===== config.mk =====
export PLATFORM = ihp-sg13g2
export DESIGN_NAME = mem_req_arbiter_flat
export DESIGN_NICKNAME = d
export VERILOG_FILES = /design/src/rtl/mem_arb_pkg.sv /design/src/rtl/mem_req_arbiter_if.sv /design/src/rtl/mem_arb_order_queue.sv /design/src/rtl/mem_req_arbiter.sv /design/src/flat_wrapper.sv
export SDC_FILE = /design/constraint.sdc
export NUM_CORES = 1
export LEC_CHECK = 0
export BUFFER_PORTS_ARGS = -buffer_cell sg13g2_buf_2
export CAP_MARGIN = 30
export CORE_UTILIZATION = 41
export CTS_CLUSTER_SIZE = 7
export DETAILED_ROUTE_END_ITERATION = 10
export PLACE_DENSITY = 0.94
export SYNTH_ARGS = -nofsm -noshare
export SYNTH_HDL_FRONTEND = slang
export SYNTH_SLANG_ARGS = --single-unit

===== constraint.sdc =====
create_clock -name clk -period 2.45 [get_ports clk]
set_input_delay 0 -clock clk [delete_from_list [all_inputs] [get_ports clk]]
set_output_delay 0 -clock clk [all_outputs]
set_load 0.01 [all_outputs]

===== src/rtl/mem_arb_pkg.sv =====
// Shared types and constants for the two-port memory request arbiter.
// Request/response message layouts, requester ids and the order-queue entry.
package mem_arb_pkg;

    typedef logic [0:0] arb_id_t;

    localparam arb_id_t ARB_ID_REQ0 = 1'b0;
    localparam arb_id_t ARB_ID_REQ1 = 1'b1;

    typedef struct packed {
        arb_id_t    id;
        logic [7:0] opaque;
    } arb_order_entry_t;

    typedef struct packed {
        logic [2:0]  msg_type;
        logic [7:0]  opaque;
        logic [31:0] addr;
        logic [1:0]  len;
        logic [31:0] data;
    } mem_req_4B_t;

    typedef struct packed {
        logic [2:0]  msg_type;
        logic [7:0]  opaque;
        logic [1:0]  test;
        logic [1:0]  len;
        logic [31:0] data;
    } mem_resp_4B_t;

    // The opaque field sent to memory carries only the requester id
    function automatic logic [7:0] id_to_opaque(arb_id_t id);
        return {7'b0, id};
    endfunction

endpackage


===== src/rtl/mem_req_arbiter_if.sv =====
// Handshake bundle for the arbiter: two requester streams, two response
// streams and the shared memory port. The slave modport is the arbiter's view.
interface mem_req_arbiter_if;
    import mem_arb_pkg::*;

    mem_req_4B_t  req0_msg;
    logic         req0_val;
    logic         req0_rdy;
    mem_req_4B_t  req1_msg;
    logic         req1_val;
    logic         req1_rdy;

    mem_resp_4B_t resp0_msg;
    logic         resp0_val;
    logic         resp0_rdy;
    mem_resp_4B_t resp1_msg;
    logic         resp1_val;
    logic         resp1_rdy;

    mem_req_4B_t  mem_req_msg;
    logic         mem_req_val;
    logic         mem_req_rdy;
    mem_resp_4B_t mem_resp_msg;
    logic         mem_resp_val;
    logic         mem_resp_rdy;

    modport slave (
        input  req0_msg, req0_val, output req0_rdy,
        input  req1_msg, req1_val, output req1_rdy,
        output resp0_msg, resp0_val, input resp0_rdy,
        output resp1_msg, resp1_val, input resp1_rdy,
        output mem_req_msg, mem_req_val, input mem_req_rdy,
        input  mem_resp_msg, mem_resp_val, output mem_resp_rdy
    );

    modport master (
        output req0_msg, req0_val, input req0_rdy,
        output req1_msg, req1_val, input req1_rdy,
        input  resp0_msg, resp0_val, output resp0_rdy,
        input  resp1_msg, resp1_val, output resp1_rdy,
        input  mem_req_msg, mem_req_val, output mem_req_rdy,
        output mem_resp_msg, mem_resp_val, input mem_resp_rdy
    );

endinterface


===== src/rtl/mem_arb_order_queue.sv =====
// Plain (non-bypass) FIFO recording which requester owns each in-flight
// memory request together with that request's original opaque field.
module mem_arb_order_queue
    import mem_arb_pkg::*;
#(
    parameter int p_depth = 4
) (
    input  logic                   clk,
    input  logic                   reset,
    input  logic                   push,
    input  arb_order_entry_t       push_data,
    input  logic                   pop,
    output logic                   full,
    output logic                   empty,
    output arb_order_entry_t       head,
    output logic [$clog2(p_depth):0] count
);

    localparam int AW = $clog2(p_depth);
    localparam logic [AW:0] FULL_CNT = (AW+1)'(p_depth);

    arb_order_entry_t storage [p_depth];
    logic [AW-1:0]    wr_ptr;
    logic [AW-1:0]    rd_ptr;
    logic             do_push;
    logic             do_pop;

    assign full    = (count == FULL_CNT);
    assign empty   = (count == '0);
    assign do_push = push & ~full;
    assign do_pop  = pop & ~empty;
    assign head    = storage[rd_ptr];

    // Entry storage needs no reset; occupancy is tracked by count
    always_ff @(posedge clk) begin
        if (do_push) begin
            storage[wr_ptr] <= push_data;
        end
    end

    // Pointers wrap naturally since the depth is a power of two
    always_ff @(posedge clk or negedge reset) begin
        if (!reset) begin
            wr_ptr <= '0;
            rd_ptr <= '0;
            count  <= '0;
        end else begin
            if (do_push) begin
                wr_ptr <= wr_ptr + 1'b1;
            end
            if (do_pop) begin
                rd_ptr <= rd_ptr + 1'b1;
            end
            case ({do_push, do_pop})
                2'b10:   count <= count + 1'b1;
                2'b01:   count <= count - 1'b1;
                default: count <= count;
            endcase
        end
    end

endmodule


===== src/rtl/mem_req_arbiter.sv =====
// Round-robin arbiter sharing one 4B memory port between instruction fetch
// (req0) and data access (req1). Grant order is queued so in-order memory
// responses are routed back to their issuer with the opaque field restored.
// Optional stall counters: define MEM_REQ_ARBITER_PERF_CNT_EN.
module mem_req_arbiter
    import mem_arb_pkg::*;
#(
    parameter int p_max_outstanding = 4
) (
    input  logic                             clk,
    input  logic                             reset,
    mem_req_arbiter_if.slave                 bus,
`ifdef MEM_REQ_ARBITER_PERF_CNT_EN
    output logic [31:0]                      stall_cnt0,
    output logic [31:0]                      stall_cnt1,
`endif
    output logic [$clog2(p_max_outstanding):0] num_outstanding
);

    logic             q_full;
    logic             q_empty;
    logic             q_push;
    logic             q_pop;
    arb_order_entry_t q_head;
    arb_order_entry_t q_push_entry;
    arb_id_t          prio_ptr;
    arb_id_t          winner;
    logic             any_val;
    logic             accept_ok;
    logic             head_rdy;
    mem_req_4B_t      win_msg;
    mem_resp_4B_t     resp_restored;

    // Requests are only offered while out of reset and the queue has room
    assign accept_ok = reset & ~q_full;

    // Winner is the sole valid requester, or the pointer's choice when both ask
    always_comb begin
        any_val = bus.req0_val | bus.req1_val;
        if (bus.req0_val && bus.req1_val) begin
            winner = prio_ptr;
        end else if (bus.req1_val) begin
            winner = ARB_ID_REQ1;
        end else begin
            winner = ARB_ID_REQ0;
        end
        win_msg = (winner == ARB_ID_REQ1) ? bus.req1_msg : bus.req0_msg;
    end

    // Forward the winner to memory with its id in place of the opaque field
    always_comb begin
        bus.mem_req_val        = any_val & accept_ok;
        bus.mem_req_msg        = win_msg;
        bus.mem_req_msg.opaque = id_to_opaque(winner);
        bus.req0_rdy           = (winner == ARB_ID_REQ0) & bus.mem_req_rdy & accept_ok;
        bus.req1_rdy           = (winner == ARB_ID_REQ1) & bus.mem_req_rdy & accept_ok;
        q_push                 = bus.mem_req_val & bus.mem_req_rdy;
        q_push_entry.id        = winner;
        q_push_entry.opaque    = win_msg.opaque;
    end

    // Route each memory response to the requester at the head of the queue
    always_comb begin
        head_rdy             = (q_head.id == ARB_ID_REQ1) ? bus.resp1_rdy : bus.resp0_rdy;
        resp_restored        = bus.mem_resp_msg;
        resp_restored.opaque = q_head.opaque;
        bus.resp0_msg        = resp_restored;
        bus.resp1_msg        = resp_restored;
        bus.resp0_val        = bus.mem_resp_val & ~q_empty & (q_head.id == ARB_ID_REQ0);
        bus.resp1_val        = bus.mem_resp_val & ~q_empty & (q_head.id == ARB_ID_REQ1);
        bus.mem_resp_rdy     = ~q_empty & head_rdy;
        q_pop                = bus.mem_resp_val & bus.mem_resp_rdy;
    end

    // Priority passes to the other requester only when a request is accepted
    always_ff @(posedge clk or negedge reset) begin
        if (!reset) begin
            prio_ptr <= ARB_ID_REQ0;
        end else if (q_push) begin
            prio_ptr <= ~winner;
        end
    end

    mem_arb_order_queue #(
        .p_depth (p_max_outstanding)
    ) u_order_q (
        .clk       (clk),
        .reset     (reset),
        .push      (q_push),
        .push_data (q_push_entry),
        .pop       (q_pop),
        .full      (q_full),
        .empty     (q_empty),
        .head      (q_head),
        .count     (num_outstanding)
    );

`ifdef MEM_REQ_ARBITER_PERF_CNT_EN
    // Count cycles each requester holds a valid request that is not taken
    always_ff @(posedge clk or negedge reset) begin
        if (!reset) begin
            stall_cnt0 <= '0;
            stall_cnt1 <= '0;
        end else begin
            if (bus.req0_val && !bus.req0_rdy) begin
                stall_cnt0 <= stall_cnt0 + 32'd1;
            end
            if (bus.req1_val && !bus.req1_rdy) begin
                stall_cnt1 <= stall_cnt1 + 32'd1;
            end
        end
    end
`endif

endmodule


===== src/flat_wrapper.sv =====
// flat-port wrapper written by rule: the top's interface ports become plain ports
module mem_req_arbiter_flat import mem_arb_pkg::*;
#(
    parameter int p_max_outstanding = 4
)
  (clk, reset, num_outstanding, bus_req0_msg, bus_req0_val, bus_req0_rdy, bus_req1_msg, bus_req1_val, bus_req1_rdy, bus_resp0_msg, bus_resp0_val, bus_resp0_rdy, bus_resp1_msg, bus_resp1_val, bus_resp1_rdy, bus_mem_req_msg, bus_mem_req_val, bus_mem_req_rdy, bus_mem_resp_msg, bus_mem_resp_val, bus_mem_resp_rdy);
  mem_req_arbiter_if bus_i ();
  input  logic clk;
  input  logic reset;
  output logic [$clog2(p_max_outstanding):0] num_outstanding;
  input wire logic [$bits(bus_i.req0_msg)-1:0] bus_req0_msg;
  input wire logic [$bits(bus_i.req0_val)-1:0] bus_req0_val;
  output wire logic [$bits(bus_i.req0_rdy)-1:0] bus_req0_rdy;
  input wire logic [$bits(bus_i.req1_msg)-1:0] bus_req1_msg;
  input wire logic [$bits(bus_i.req1_val)-1:0] bus_req1_val;
  output wire logic [$bits(bus_i.req1_rdy)-1:0] bus_req1_rdy;
  output wire logic [$bits(bus_i.resp0_msg)-1:0] bus_resp0_msg;
  output wire logic [$bits(bus_i.resp0_val)-1:0] bus_resp0_val;
  input wire logic [$bits(bus_i.resp0_rdy)-1:0] bus_resp0_rdy;
  output wire logic [$bits(bus_i.resp1_msg)-1:0] bus_resp1_msg;
  output wire logic [$bits(bus_i.resp1_val)-1:0] bus_resp1_val;
  input wire logic [$bits(bus_i.resp1_rdy)-1:0] bus_resp1_rdy;
  output wire logic [$bits(bus_i.mem_req_msg)-1:0] bus_mem_req_msg;
  output wire logic [$bits(bus_i.mem_req_val)-1:0] bus_mem_req_val;
  input wire logic [$bits(bus_i.mem_req_rdy)-1:0] bus_mem_req_rdy;
  input wire logic [$bits(bus_i.mem_resp_msg)-1:0] bus_mem_resp_msg;
  input wire logic [$bits(bus_i.mem_resp_val)-1:0] bus_mem_resp_val;
  output wire logic [$bits(bus_i.mem_resp_rdy)-1:0] bus_mem_resp_rdy;
  assign bus_i.req0_msg = bus_req0_msg;
  assign bus_i.req0_val = bus_req0_val;
  assign bus_req0_rdy = bus_i.req0_rdy;
  assign bus_i.req1_msg = bus_req1_msg;
  assign bus_i.req1_val = bus_req1_val;
  assign bus_req1_rdy = bus_i.req1_rdy;
  assign bus_resp0_msg = bus_i.resp0_msg;
  assign bus_resp0_val = bus_i.resp0_val;
  assign bus_i.resp0_rdy = bus_resp0_rdy;
  assign bus_resp1_msg = bus_i.resp1_msg;
  assign bus_resp1_val = bus_i.resp1_val;
  assign bus_i.resp1_rdy = bus_resp1_rdy;
  assign bus_mem_req_msg = bus_i.mem_req_msg;
  assign bus_mem_req_val = bus_i.mem_req_val;
  assign bus_i.mem_req_rdy = bus_mem_req_rdy;
  assign bus_i.mem_resp_msg = bus_mem_resp_msg;
  assign bus_i.mem_resp_val = bus_mem_resp_val;
  assign bus_mem_resp_rdy = bus_i.mem_resp_rdy;
  mem_req_arbiter #(.p_max_outstanding(p_max_outstanding)) u_core (.clk(clk), .reset(reset), .bus(bus_i), .num_outstanding(num_outstanding));
endmodule

==> run_results.csv, run 1 <==
group,metric,value,unit
power_and_ir_drop,switching_share,27.0,%
global_routing,overflow,0,
cts,numCtsBuffers,9,
synthesis,synth_area_leaders,"dfrbpq_1 (36%), mux2_1 (34%), buf_1 (12%)",
cts,cts_setup_buffers,0,
critical_path,crit_type,"primary input to output port",
sta,fmaxAchievable,583,MHz
synthesis,synth_area,5940,um^2
floorplanning,core_area,14100,um^2
synthesis,synth-seq-area-share,36.3,%
worst_hold_path,hold_start,"bus_mem_resp_msg[35]",
synthesis,syn_avg_cell_area,18.0,um^2
layout,layout-drive-gt1-share,49.1,%
synthesis,synth_simple_gate_area_share,4.92,%
critical_path,cpPeakStageDelay,360,ps
placed_design,dp_hpwl,17900,um
sta,slew_violations,0,
synthesis,synth-compound-area-share,2.29,%
power_and_ir_drop,pwr-share-seq,49.2,%
sta,slew_headroom,82.6,%
route,wl_metal3,10200,um
floorplanning,rows,31,
sta,hold_slack,0.0138,ps
route,wirelength,20400,um
critical_path,startpoint,"bus_req0_val",
critical_path,r2r_start,"u_core.u_order_q.count[1]",
sta,hold_viol_final,0,
power_and_ir_drop,pwr-share-comb,41.6,%
synthesis,yosysTopAreaCellShare,36.3,%
critical_path,worst_path_most_repeated_cell,"buf_2",
route,vias,3056,
layout,stdcell_area,8030,um^2
floorplanning,die_w,155,um
floorplanning,pin_count,389,
job,max_cap_violations,0,
cts,cts_tree,"built",
global_routing,grt_pass1_vias,3410,
critical_path,path_delay_family,"buffers and inverters",
route,vias_per_cell,5.52,
cts,clk_latency,230,ps
layout,diodes,0,
placed_design,io_buffers,256,
route,ant_nets,0,
synthesis,yosysTopAreaCell,"dfrbpq_1",
critical_path,path_buf_inv,8,
power_and_ir_drop,power.density,401,nW/um^2
synthesis,synth.area.mux_share,40.0,%
sta,drv_fanout,0,
synthesis,synth_comb_area_leader,"multiplexers",
floorplanning,dieArea,24100,um^2
critical_path,cp_max_fo,8,
sta,min_period_over_period,70.0,%
critical_path,crit_chain,"dlygate4sd3_1 -> buf_2 -> nand2b_1 -> nand2_2 -> inv_2 -> buf_2 -> buf_2 -> buf_1 -> buf_1 -> mux2_1 -> buf_2",
power_and_ir_drop,power_frac_clock,9.3,%
route,drtIter0Drc,129,
global_routing,grt_max_degree,9,
power_and_ir_drop,ir_drop,7.16,mV
synthesis,synth_xor_area_share,1.22,%
placed_design,placed_area,7840,um^2
cts,htreeDepth,3,
route,dr.pass1.iters,4,
sta,worst_pin_slew,435,ps
sta,fin_skew,6.40,ps
status,status,"completed",
sta,fin_tns_setup,0,ps
sta,setup_viol,0,
critical_path,crit_slowest_cell,"dlygate4sd3_1",
layout,synthToLayoutAreaGrowth,35.1,%
critical_path,cp.arrival,1720,ps
floorplanning,start_util,42.3,%
sta,rsz0062_at_grt,"no",
placed_design,gp_congestion,0.765,
cts,cts_resized,0,
cts,cts_root_buffer,"buf_4",
route,wl_per_cell,36.8,um
route,metal4_length,474,um
power_and_ir_drop,p_sw,0.868,mW
power_and_ir_drop,power.leakage,441,nW
cts,cts.sinks,44,
critical_path,cp-end-kind,"output port",
critical_path,crit_path_start_kind,"primary input",
floorplanning,dieHeight,155,um
synthesis,synth_cells,330,
power_and_ir_drop,p_int,2.35,mW
synthesis,synth_cell_types,29,
critical_path,required,2450,ps
global_routing,grt_first_pass_wirelength,28700,um
floorplanning,tap_cells,0,
global_routing,antenna_found_initial,0,
synthesis,yosys_warnings,1,
layout,final_net_count,761,
worst_hold_path,hold_class,"primary input to output port",
synthesis,ys_ff_latch,44,
sta,fin_crit,1720,ps
route,wl_metal2,9720,um
global_routing,grtUsageTotal,11.1,%
route,drcViolationCount,0,
cts,clockBufferDepth,2,
-- layout make-up --
class,count,area (um^2)
Timing Repair Buffer,278,2500
Tie cell,43,312
Inverter,4,23.6
Fill cell,736,6040
Clock buffer,9,131
Clock inverter,4,21.8
Multi-Input combinational cell,172,2880
Sequential cell,44,2160
-- cells in the mapped netlist, drive strengths merged --
| cell | number |
|---|---|
| nand2 | 8 |
| mux4 | 9 |
| nand4 | 5 |
| xnor2 | 5 |
| nor2 | 4 |
| dfrbpq | 44 |
| or2 | 1 |
| a21o | 1 |
| tiehi | 1 |
| and3 | 1 |
| a21oi | 6 |
| inv | 4 |
| nand3b | 1 |
| nand3 | 2 |
| o21ai | 7 |
| buf | 108 |
| tielo | 1 |
| mux2 | 112 |
| and2 | 2 |
| nor3 | 3 |
| nor2b | 4 |
| nand2b | 1 |
-- power by group through the flow --
stage / registers [mW] / clock network (mW) / logic [mW]
after floorplan: 1.54 / 0 / 0.913
after global placement: 1.57 / 0 / 1.29
after detailed placement: 1.59 / 0 / 1.34
after CTS: 1.58 / 0.302 / 1.34
after global routing: 1.61 / 0.331 / 1.43
final: 1.58 / 0.298 / 1.34
-- routing by layer --
metal	vias up	GRT usage [%]	share of wire (%)
Metal5	-	0	0
Metal2	1465	24.1	48
Metal3	81	20.4	50
Metal4	0	0.435	2.3
Metal1	1510	-	-
-- per-stage QoR --
step | setup WS [ps] | cells | util (%) | power (mW)
after detailed placement | 1000 | 539 | 55.8 | 2.93
after CTS | 750 | 553 | 57.0 | 3.23
after global placement | 1060 | 539 | 55.8 | 2.86
final | 734 | 554 | 57.1 | 3.22
after global routing | 590 | 554 | 57.1 | 3.37
after floorplan | 1310 | 371 | - | 2.46
-- worst paths after layout --
path                                             endpoint  slack [ps]  cells after the start
min reg2reg                u_core.u_order_q.storage[1][8]         300                      2
min in group asynchronous                 u_core.prio_ptr         340                      2
min                                     bus_resp1_msg[35]        0.01                      0
max                                   bus_mem_req_msg[29]         730                     11
max in group asynchronous      u_core.u_order_q.wr_ptr[1]        1830                      3
max reg2reg                u_core.u_order_q.storage[0][0]        1010                      6
-- state kept, by name (all words and copies together) (netlist names) --
signal and count:
u_core.prio_ptr 1, u_core.u_order_q.storage 36, u_core.u_order_q.rd_ptr 2, u_core.u_order_q.count 3, u_core.u_order_q.wr_ptr 2
-- logic make-up (layout without fill, tap and decap cells) --
logic type,count (synthesis),after routing
buffers and inverters,112,295
muxes,121,121
and+or+nand+nor,32,32
xor gates and xnor gates,5,5
AOI/OAI and AO/OA,14,14
DFF,44,44
other,2,43
-- timing repair --
action	in CTS	in global routing
setup endpoints to repair	0	0
hold buffers	1	1
endpoints found under the hold margin	1	1
-- cells in the final DEF, fill, tap and decap left out, types with 5 or more instances in the layout --
cell / instances
a21oi_1: 5
mux4_1: 9
nand4_1: 5
inv_1: 7
dfrbpq_1: 44
nand2_1: 6
mux2_1: 111
buf_1: 18
xnor2_1: 5
buf_4: 9
tiehi: 36
o21ai_1: 7
tielo: 7
buf_2: 258
Note: power is estimated with default switching activity, not from simulation.
==> run 2: changes to the inputs <==
--- a/config.mk
+++ b/config.mk
@@ -5,12 +5,13 @@
 export SDC_FILE = /design/constraint.sdc
 export NUM_CORES = 1
 export LEC_CHECK = 0
+export ABC_AREA = 1
 export BUFFER_PORTS_ARGS = -buffer_cell sg13g2_buf_2
 export CAP_MARGIN = 30
-export CORE_UTILIZATION = 41
+export CORE_UTILIZATION = 35
 export CTS_CLUSTER_SIZE = 7
 export DETAILED_ROUTE_END_ITERATION = 10
-export PLACE_DENSITY = 0.94
+export PLACE_DENSITY = 0.85
 export SYNTH_ARGS = -nofsm -noshare
 export SYNTH_HDL_FRONTEND = slang
 export SYNTH_SLANG_ARGS = --single-unit
==> constraint.sdc (replaced) <==
create_clock -name clk -period 1.4 [get_ports clk]
set_input_delay 0 -clock clk [delete_from_list [all_inputs] [get_ports clk]]
set_output_delay 0 -clock clk [all_outputs]
set_load 0.01 [all_outputs]
==> run 2 against run 1 <==
Net effect:
- sequential share of layout area is 0.71 points lower
- via count rose by 10%
- total power is 85% higher
- register-to-register slack got worse by 940 ps
- global-route usage shrank 1.5 points
- critical path depth shrank 5
- critical path type is now flop to flop
- highest routed layer is now Metal5
==> run_results.csv, run 2 <==
group,metric,value,unit
route,dr.pass1.iters,4,
synthesis,synth_xor_area_share,1.44,%
sta,min_period_over_period,94.9,%
layout,diodes,0,
worst_hold_path,hold_start,"bus_mem_resp_msg[25]",
global_routing,grt_max_degree,9,
cts,cts_tree,"built",
critical_path,cp.arrival,1440,ps
placed_design,io_buffers,256,
synthesis,synth_cell_types,29,
sta,setup_viol,0,
global_routing,grt_first_pass_wirelength,29000,um
route,wirelength,20600,um
worst_hold_path,hold_end,"bus_resp1_msg[25]",
power_and_ir_drop,power.leakage,606,nW
synthesis,syn_avg_cell_area,15.8,um^2
route,drcViolationCount,0,
worst_hold_path,hold_class,"primary input to output port",
cts,cts_root_buffer,"buf_4",
sta,fin_crit,1330,ps
synthesis,yosys_warnings,1,
sta,drv_fanout,0,
critical_path,cpPeakStageDelay,230,ps
sta,slew_headroom,90.5,%
layout,layout-drive-gt1-share,47.8,%
cts,cts.sinks,44,
critical_path,reg2reg_depth,6,
critical_path,crit_slowest_cell,"dfrbpq_1",
global_routing,grtUsageTotal,9.66,%
placed_design,gp_congestion,0.812,
critical_path,crit_path_start_kind,"flop",
critical_path,r2r_start,"u_core.u_order_q.count[0]",
layout,final_cell_mix,"buf_2 (264), mux2_1 (109), dfrbpq_1 (44)",
route,ant_nets,0,
critical_path,crit_type,"flop to flop",
status,status,"completed",
synthesis,synth_cells,382,
critical_path,cp-end-kind,"flop",
sta,hold_viol_final,0,
sta,fmaxAchievable,753,MHz
layout,final_net_count,818,
synthesis,synth-seq-area-share,35.7,%
synthesis,synth_area,6040,um^2
synthesis,synthFlopType,"dfrbpq_1",
sta,hold_slack,0.0111,ps
synthesis,synth_simple_gate_area_share,8.02,%
layout,reg_top3,"u_core.u_order_q.storage (36), u_core.u_order_q.count (3)",
critical_path,required,1510,ps
synthesis,synth_area_leaders,"dfrbpq_1 (36%), mux2_1 (33%), buf_1 (12%)",
synthesis,synth.area.mux_share,32.7,%
layout,synthToLayoutAreaGrowth,36.5,%
floorplanning,rows,34,
layout,final_common_cell,"buf_2",
placed_design,dp_hpwl,18200,um
placed_design,dp.cells,597,
route,vias_per_cell,5.51,
global_routing,grt_pass1_vias,3581,
floorplanning,core_area,16800,um^2
sta,fin_skew,5.96,ps
route,vias,3366,
synthesis,synth-compound-area-share,5.58,%
floorplanning,start_util,35.9,%
job,max_cap_violations,0,
route,drtIter0Drc,210,
global_routing,antenna_found_initial,0,
synthesis,yosysTopAreaCell,"dfrbpq_1",
cts,htreeDepth,3,
floorplanning,dieArea,27700,um^2
floorplanning,dieHeight,166,um
layout,post_layout_nonfiller_instances,611,
critical_path,r2r_slack,70,ps
power_and_ir_drop,total_power,5.95,mW
critical_path,r2r_end,"u_core.u_order_q.storage[0][1]",
sta,rsz0062_at_grt,"yes",
power_and_ir_drop,power.density,722,nW/um^2
floorplanning,die_w,166,um
route,wl_per_cell,33.7,um
critical_path,cp_max_fo,6,
synthesis,yosysTopAreaCellShare,35.7,%
cts,clk_latency,230,ps
layout,top_register,"u_core.u_order_q.storage",
worst_hold_path,hold_path_depth,0,
floorplanning,pin_count,389,
synthesis,synth_comb_area_leader,"multiplexers",
power_and_ir_drop,ir_drop,5.63,mV
synthesis,synth.most_common_cell,"mux2_1",
synthesis,synth_commonest_cells,"mux2_1 (109), buf_1 (96), dfrbpq_1 (44), nand2_1 (28), a21oi_1 (24)",
synthesis,ys_ff_latch,44,
sta,slew_violations,0,
cts,clkTransAtPathRegs,40,ps
cts,numCtsBuffers,9,
cts,clockBufferDepth,2,
layout,largest_register_ffs,36,
floorplanning,tap_cells,0,
critical_path,crit_chain,"nor2_2 -> a21oi_2 -> nand3_1 -> nor3_1 -> buf_1 -> mux2_1",
sta,worst_pin_slew,239,ps
global_routing,overflow,0,
-- run 2: per-stage QoR --
stage          util [%]  cell area (um^2)  worst slack [ps]  TNS [ps]
3_3_place_gp       47.5              8010               127         0
2_1_floorplan         -              6340               286         0
4_1_cts            48.5              8170              13.6         0
3_5_place_dp       47.5              8010              53.2         0
6_report           48.9              8240              71.2         0
5_1_grt            48.9              8240             -47.9      -251
-- run 2: power by group --
part,switching (mW),total (mW),internal (mW)
sequential,0.255,2.80,2.55
combinational,1.29,2.63,1.34
clock,0.274,0.519,0.245
-- run 2: kinds of logic (layout without fill, tap and decap cells) --
group	after synthesis	after routing
AO/OA/AOI/OAI	35	35
AND/OR/NAND/NOR	60	60
multiplexers	109	109
buffers and inverters	126	314
flip-flops	44	44
other	2	43
XOR/XNOR	6	6
-- run 2: layer usage --
metal | global-route usage (%) | part of all wire, % | wire [um]
Metal2 | 22.8 | 48 | 9980
Metal3 | 16.2 | 48 | 9900
Metal4 | 0.376 | 3.2 | 655
Metal5 | 0 | 0.17 | 35
-- run 2: worst max-delay path by stage --
stage                     depth (start not counted)                             end                 startpoint
after floorplan                                   9  u_core.u_order_q.storage[1][0]  u_core.u_order_q.count[0]
final                                             6  u_core.u_order_q.storage[0][1]  u_core.u_order_q.count[0]
after global placement                            8  u_core.u_order_q.storage[3][4]  u_core.u_order_q.count[0]
after detailed placement                          8  u_core.u_order_q.storage[3][0]  u_core.u_order_q.count[0]
after CTS                                         7             bus_mem_req_msg[51]            u_core.prio_ptr
after global routing                              6  u_core.u_order_q.storage[0][1]  u_core.u_order_q.count[0]
-- run 2: final cells by class --
class,instances,area (um^2)
clock buffers,9,131
multi-input cells,210,2900
repair buffers,287,2630
clock inverters,4,21.8
flip-flops and latches,44,2160
inverters,14,96.2
tie cells,43,312
fillers,921,8600
-- run 2: what timing repair did --
item,CTS,global route
setup buffers,0,1
gates cloned,0,0
resized for setup,4,16
pin swaps,0,1
setup endpoints to repair,23,74
hold buffers,0,0
-- run 2: critical path, delay by kind of cell (launching register included) --
| family | cells | cell delay [ps] |
|---|---|---|
| buffers and inverters | 1 | 210 |
| muxes | 1 | 200 |
| AOI/OAI and AO/OA | 1 | 90 |
| and+or+nand+nor | 3 | 480 |
| DFF | 1 | 230 |
==> run 3: changes to the inputs <==
==> constraint.sdc (replaced) <==
create_clock -name clk -period 1.1 [get_ports clk]
set_input_delay 0 -clock clk [delete_from_list [all_inputs] [get_ports clk]]
set_output_delay 0 -clock clk [all_outputs]
set_load 0.01 [all_outputs]
==> run 3 against run 2 <==
Net effect:
- the flow now finishes with violations (negative setup slack)
- die area is the same
- non-clock buffer count increased by 29
- first-iteration DRC count fell by 13%
- critical endpoint is now u_core.u_order_q.count[2]
- total power up 38%
- critical path depth is 4 higher
- register-to-register slack got worse by 99 ps
- combinational power grew 51%
- via count increased by 3.4%
- sequential share of layout area decreased by 2.4 points
==> run_results.csv, run 3 (synthesis results as in run 2) <==
group,metric,value,unit
cts,postCtsHoldBufs,0,
route,wirelength,21800,um
critical_path,startpoint,"u_core.u_order_q.rd_ptr[0]",
critical_path,crit_chain,"inv_2 -> nand2_1 -> nand3_1 -> nand2_2 -> nand2b_2 -> nand3_1 -> buf_4 -> nand3_1 -> nand2_1 -> xnor2_1",
power_and_ir_drop,power.density,904,nW/um^2
sta,worst_pin_slew,266,ps
sta,hold_viol_final,0,
critical_path,worst_path_most_repeated_cell,"nand3_1",
critical_path,cp.arrival,1240,ps
critical_path,r2r_end,"u_core.u_order_q.count[2]",
global_routing,grt_first_pass_wirelength,29400,um
floorplanning,dieArea,27700,um^2
layout,largest_register_ffs,36,
placed_design,dp_hpwl,18400,um
sta,fin_skew,5.57,ps
critical_path,cp-end-kind,"flop",
route,metal4_length,589,um
sta,drv_fanout,0,
worst_hold_path,hold_class,"primary input to output port",
route,vias,3481,
route,ant_nets,0,
global_routing,grt_pass1_vias,3549,
layout,final_net_count,847,
global_routing,grt_max_degree,9,
job,max_cap_violations,0,
layout,ff_latch_area,2160,um^2
placed_design,gp_congestion,0.799,
worst_hold_path,hold_start,"bus_mem_resp_msg[9]",
placed_design,dp.cells,611,
layout,final_common_cell,"buf_2",
power_and_ir_drop,power.leakage,572,nW
floorplanning,start_util,35.9,%
route,wl_per_cell,34.0,um
route,dr.pass1.iters,4,
status,violations,"negative setup slack",
cts,htreeDepth,3,
route,vias_per_cell,5.44,
critical_path,r2r_slack,-30,ps
power_and_ir_drop,total_power,8.24,mW
layout,fillers,890,
sta,worst_slack,-27.5,ps
critical_path,reg2reg_depth,10,
floorplanning,tap_cells,0,
worst_hold_path,hold_end,"bus_resp1_msg[9]",
status,status,"finished with violations",
cts,cts_root_buffer,"buf_4",
sta,setup_viol,26,
critical_path,crit_type,"flop to flop",
critical_path,crit_slowest_cell,"dfrbpq_2",
cts,clockBufferDepth,2,
floorplanning,dieHeight,166,um
sta,fmaxAchievable,887,MHz
layout,layout-drive-gt1-share,51.2,%
critical_path,r2r_start,"u_core.u_order_q.rd_ptr[0]",
cts,clkTransAtPathRegs,50,ps
critical_path,cpPeakStageDelay,220,ps
critical_path,cp_max_fo,5,
sta,min_period_over_period,102,%
sta,rsz0062_at_grt,"yes",
layout,diodes,0,
layout,stdcell_area,9110,um^2
critical_path,required,1210,ps
layout,synthToLayoutAreaGrowth,50.9,%
sta,slew_headroom,89.4,%
route,wl_metal3,10400,um
sta,fin_crit,1130,ps
route,wl_metal2,10700,um
floorplanning,rows,34,
critical_path,path_buf_inv,2,
layout,post_layout_nonfiller_instances,640,
sta,slew_violations,0,
layout,top_register,"u_core.u_order_q.storage",
critical_path,crit_path_start_kind,"flop",
cts,cts.sinks,44,
floorplanning,pin_count,389,
route,drtIter0Drc,183,
layout,final_core_util,54.1,%
critical_path,path_depth,10,
route,drcViolationCount,0,
layout,final_cell_mix,"buf_2 (265), mux2_1 (107), dfrbpq_1 (40)",
critical_path,path_delay_family,"simple AND/OR/NAND/NOR gates",
cts,clk_latency,230,ps
placed_design,placed_area,8170,um^2
global_routing,antenna_found_initial,0,
floorplanning,die_w,166,um
layout,multi_input_area,2940,um^2
sta,hold_slack,0.0140,ps
floorplanning,core_area,16800,um^2
layout,reg_top3,"u_core.u_order_q.storage (36), u_core.u_order_q.count (3)",
worst_hold_path,hold_path_depth,0,
cts,numCtsBuffers,9,
global_routing,grtUsageTotal,9.78,%
placed_design,io_buffers,256,
cts,cts_tree,"built",
global_routing,overflow,0,
power_and_ir_drop,ir_drop,10.4,mV
## run 3: changes by cell type in the layout (fill, tap and decap cells not counted), sizes merged
cell,delta
buf,+29
## run 3: worst reg2reg max path, stage by stage (launching register included)
cell and delay, ps:
dfrbpq_2 220, inv_2 50, nand2_1 40, nand3_1 150
nand2_2 90, nand2b_2 60, nand3_1 50, buf_4 110
nand3_1 80, nand2_1 70, xnor2_1 80
## run 3: worst max path at each step
stage                                                 to  slack, ps
after global placement               bus_mem_req_msg[54]         10
final                          u_core.u_order_q.count[2]        -30
after floorplan           u_core.u_order_q.storage[1][0]          5
after CTS                            bus_mem_req_msg[13]        -60
after detailed placement  u_core.u_order_q.storage[2][5]        -10
after global routing           u_core.u_order_q.count[2]       -130
## run 3: where the power goes
group	switching [mW]	internal [mW]	total, mW
sequential	0.337	3.26	3.59
clock	0.367	0.312	0.679
combinational	1.79	2.18	3.96
total	2.49	5.74	8.24
## run 3: timing repair
action | CTS | global route
setup buffers | 3 | 13
pin swaps | 1 | 7
resized for setup | 34 | 43
endpoints found under the setup margin | 95 | 130
## run 3: cell type report
cell class	instances	share of cell area (%)
Timing Repair Buffer	316	37.9
Sequential cell	44	23.7
Clock buffer	9	1.43
Multi-Input combinational cell	210	32.2
Clock inverter	4	0.239
Inverter	14	1.08
Tie cell	43	3.42
## run 3: stage by stage
step / setup TNS [ps] / worst slack, ps
floorplan: 0 / 5.36
global placement: 0 / 14.7
detailed placement: -49.3 / -12.0
CTS: -1820 / -61.6
global route: -6730 / -126
finish: -199 / -27.5
## run 3: routing by layer
metal / track usage [%] / share of wire, %
Metal2: 23.3 / 49
Metal3: 16.3 / 48
Metal4: 0.213 / 2.7
Metal5: 0 / 0.20
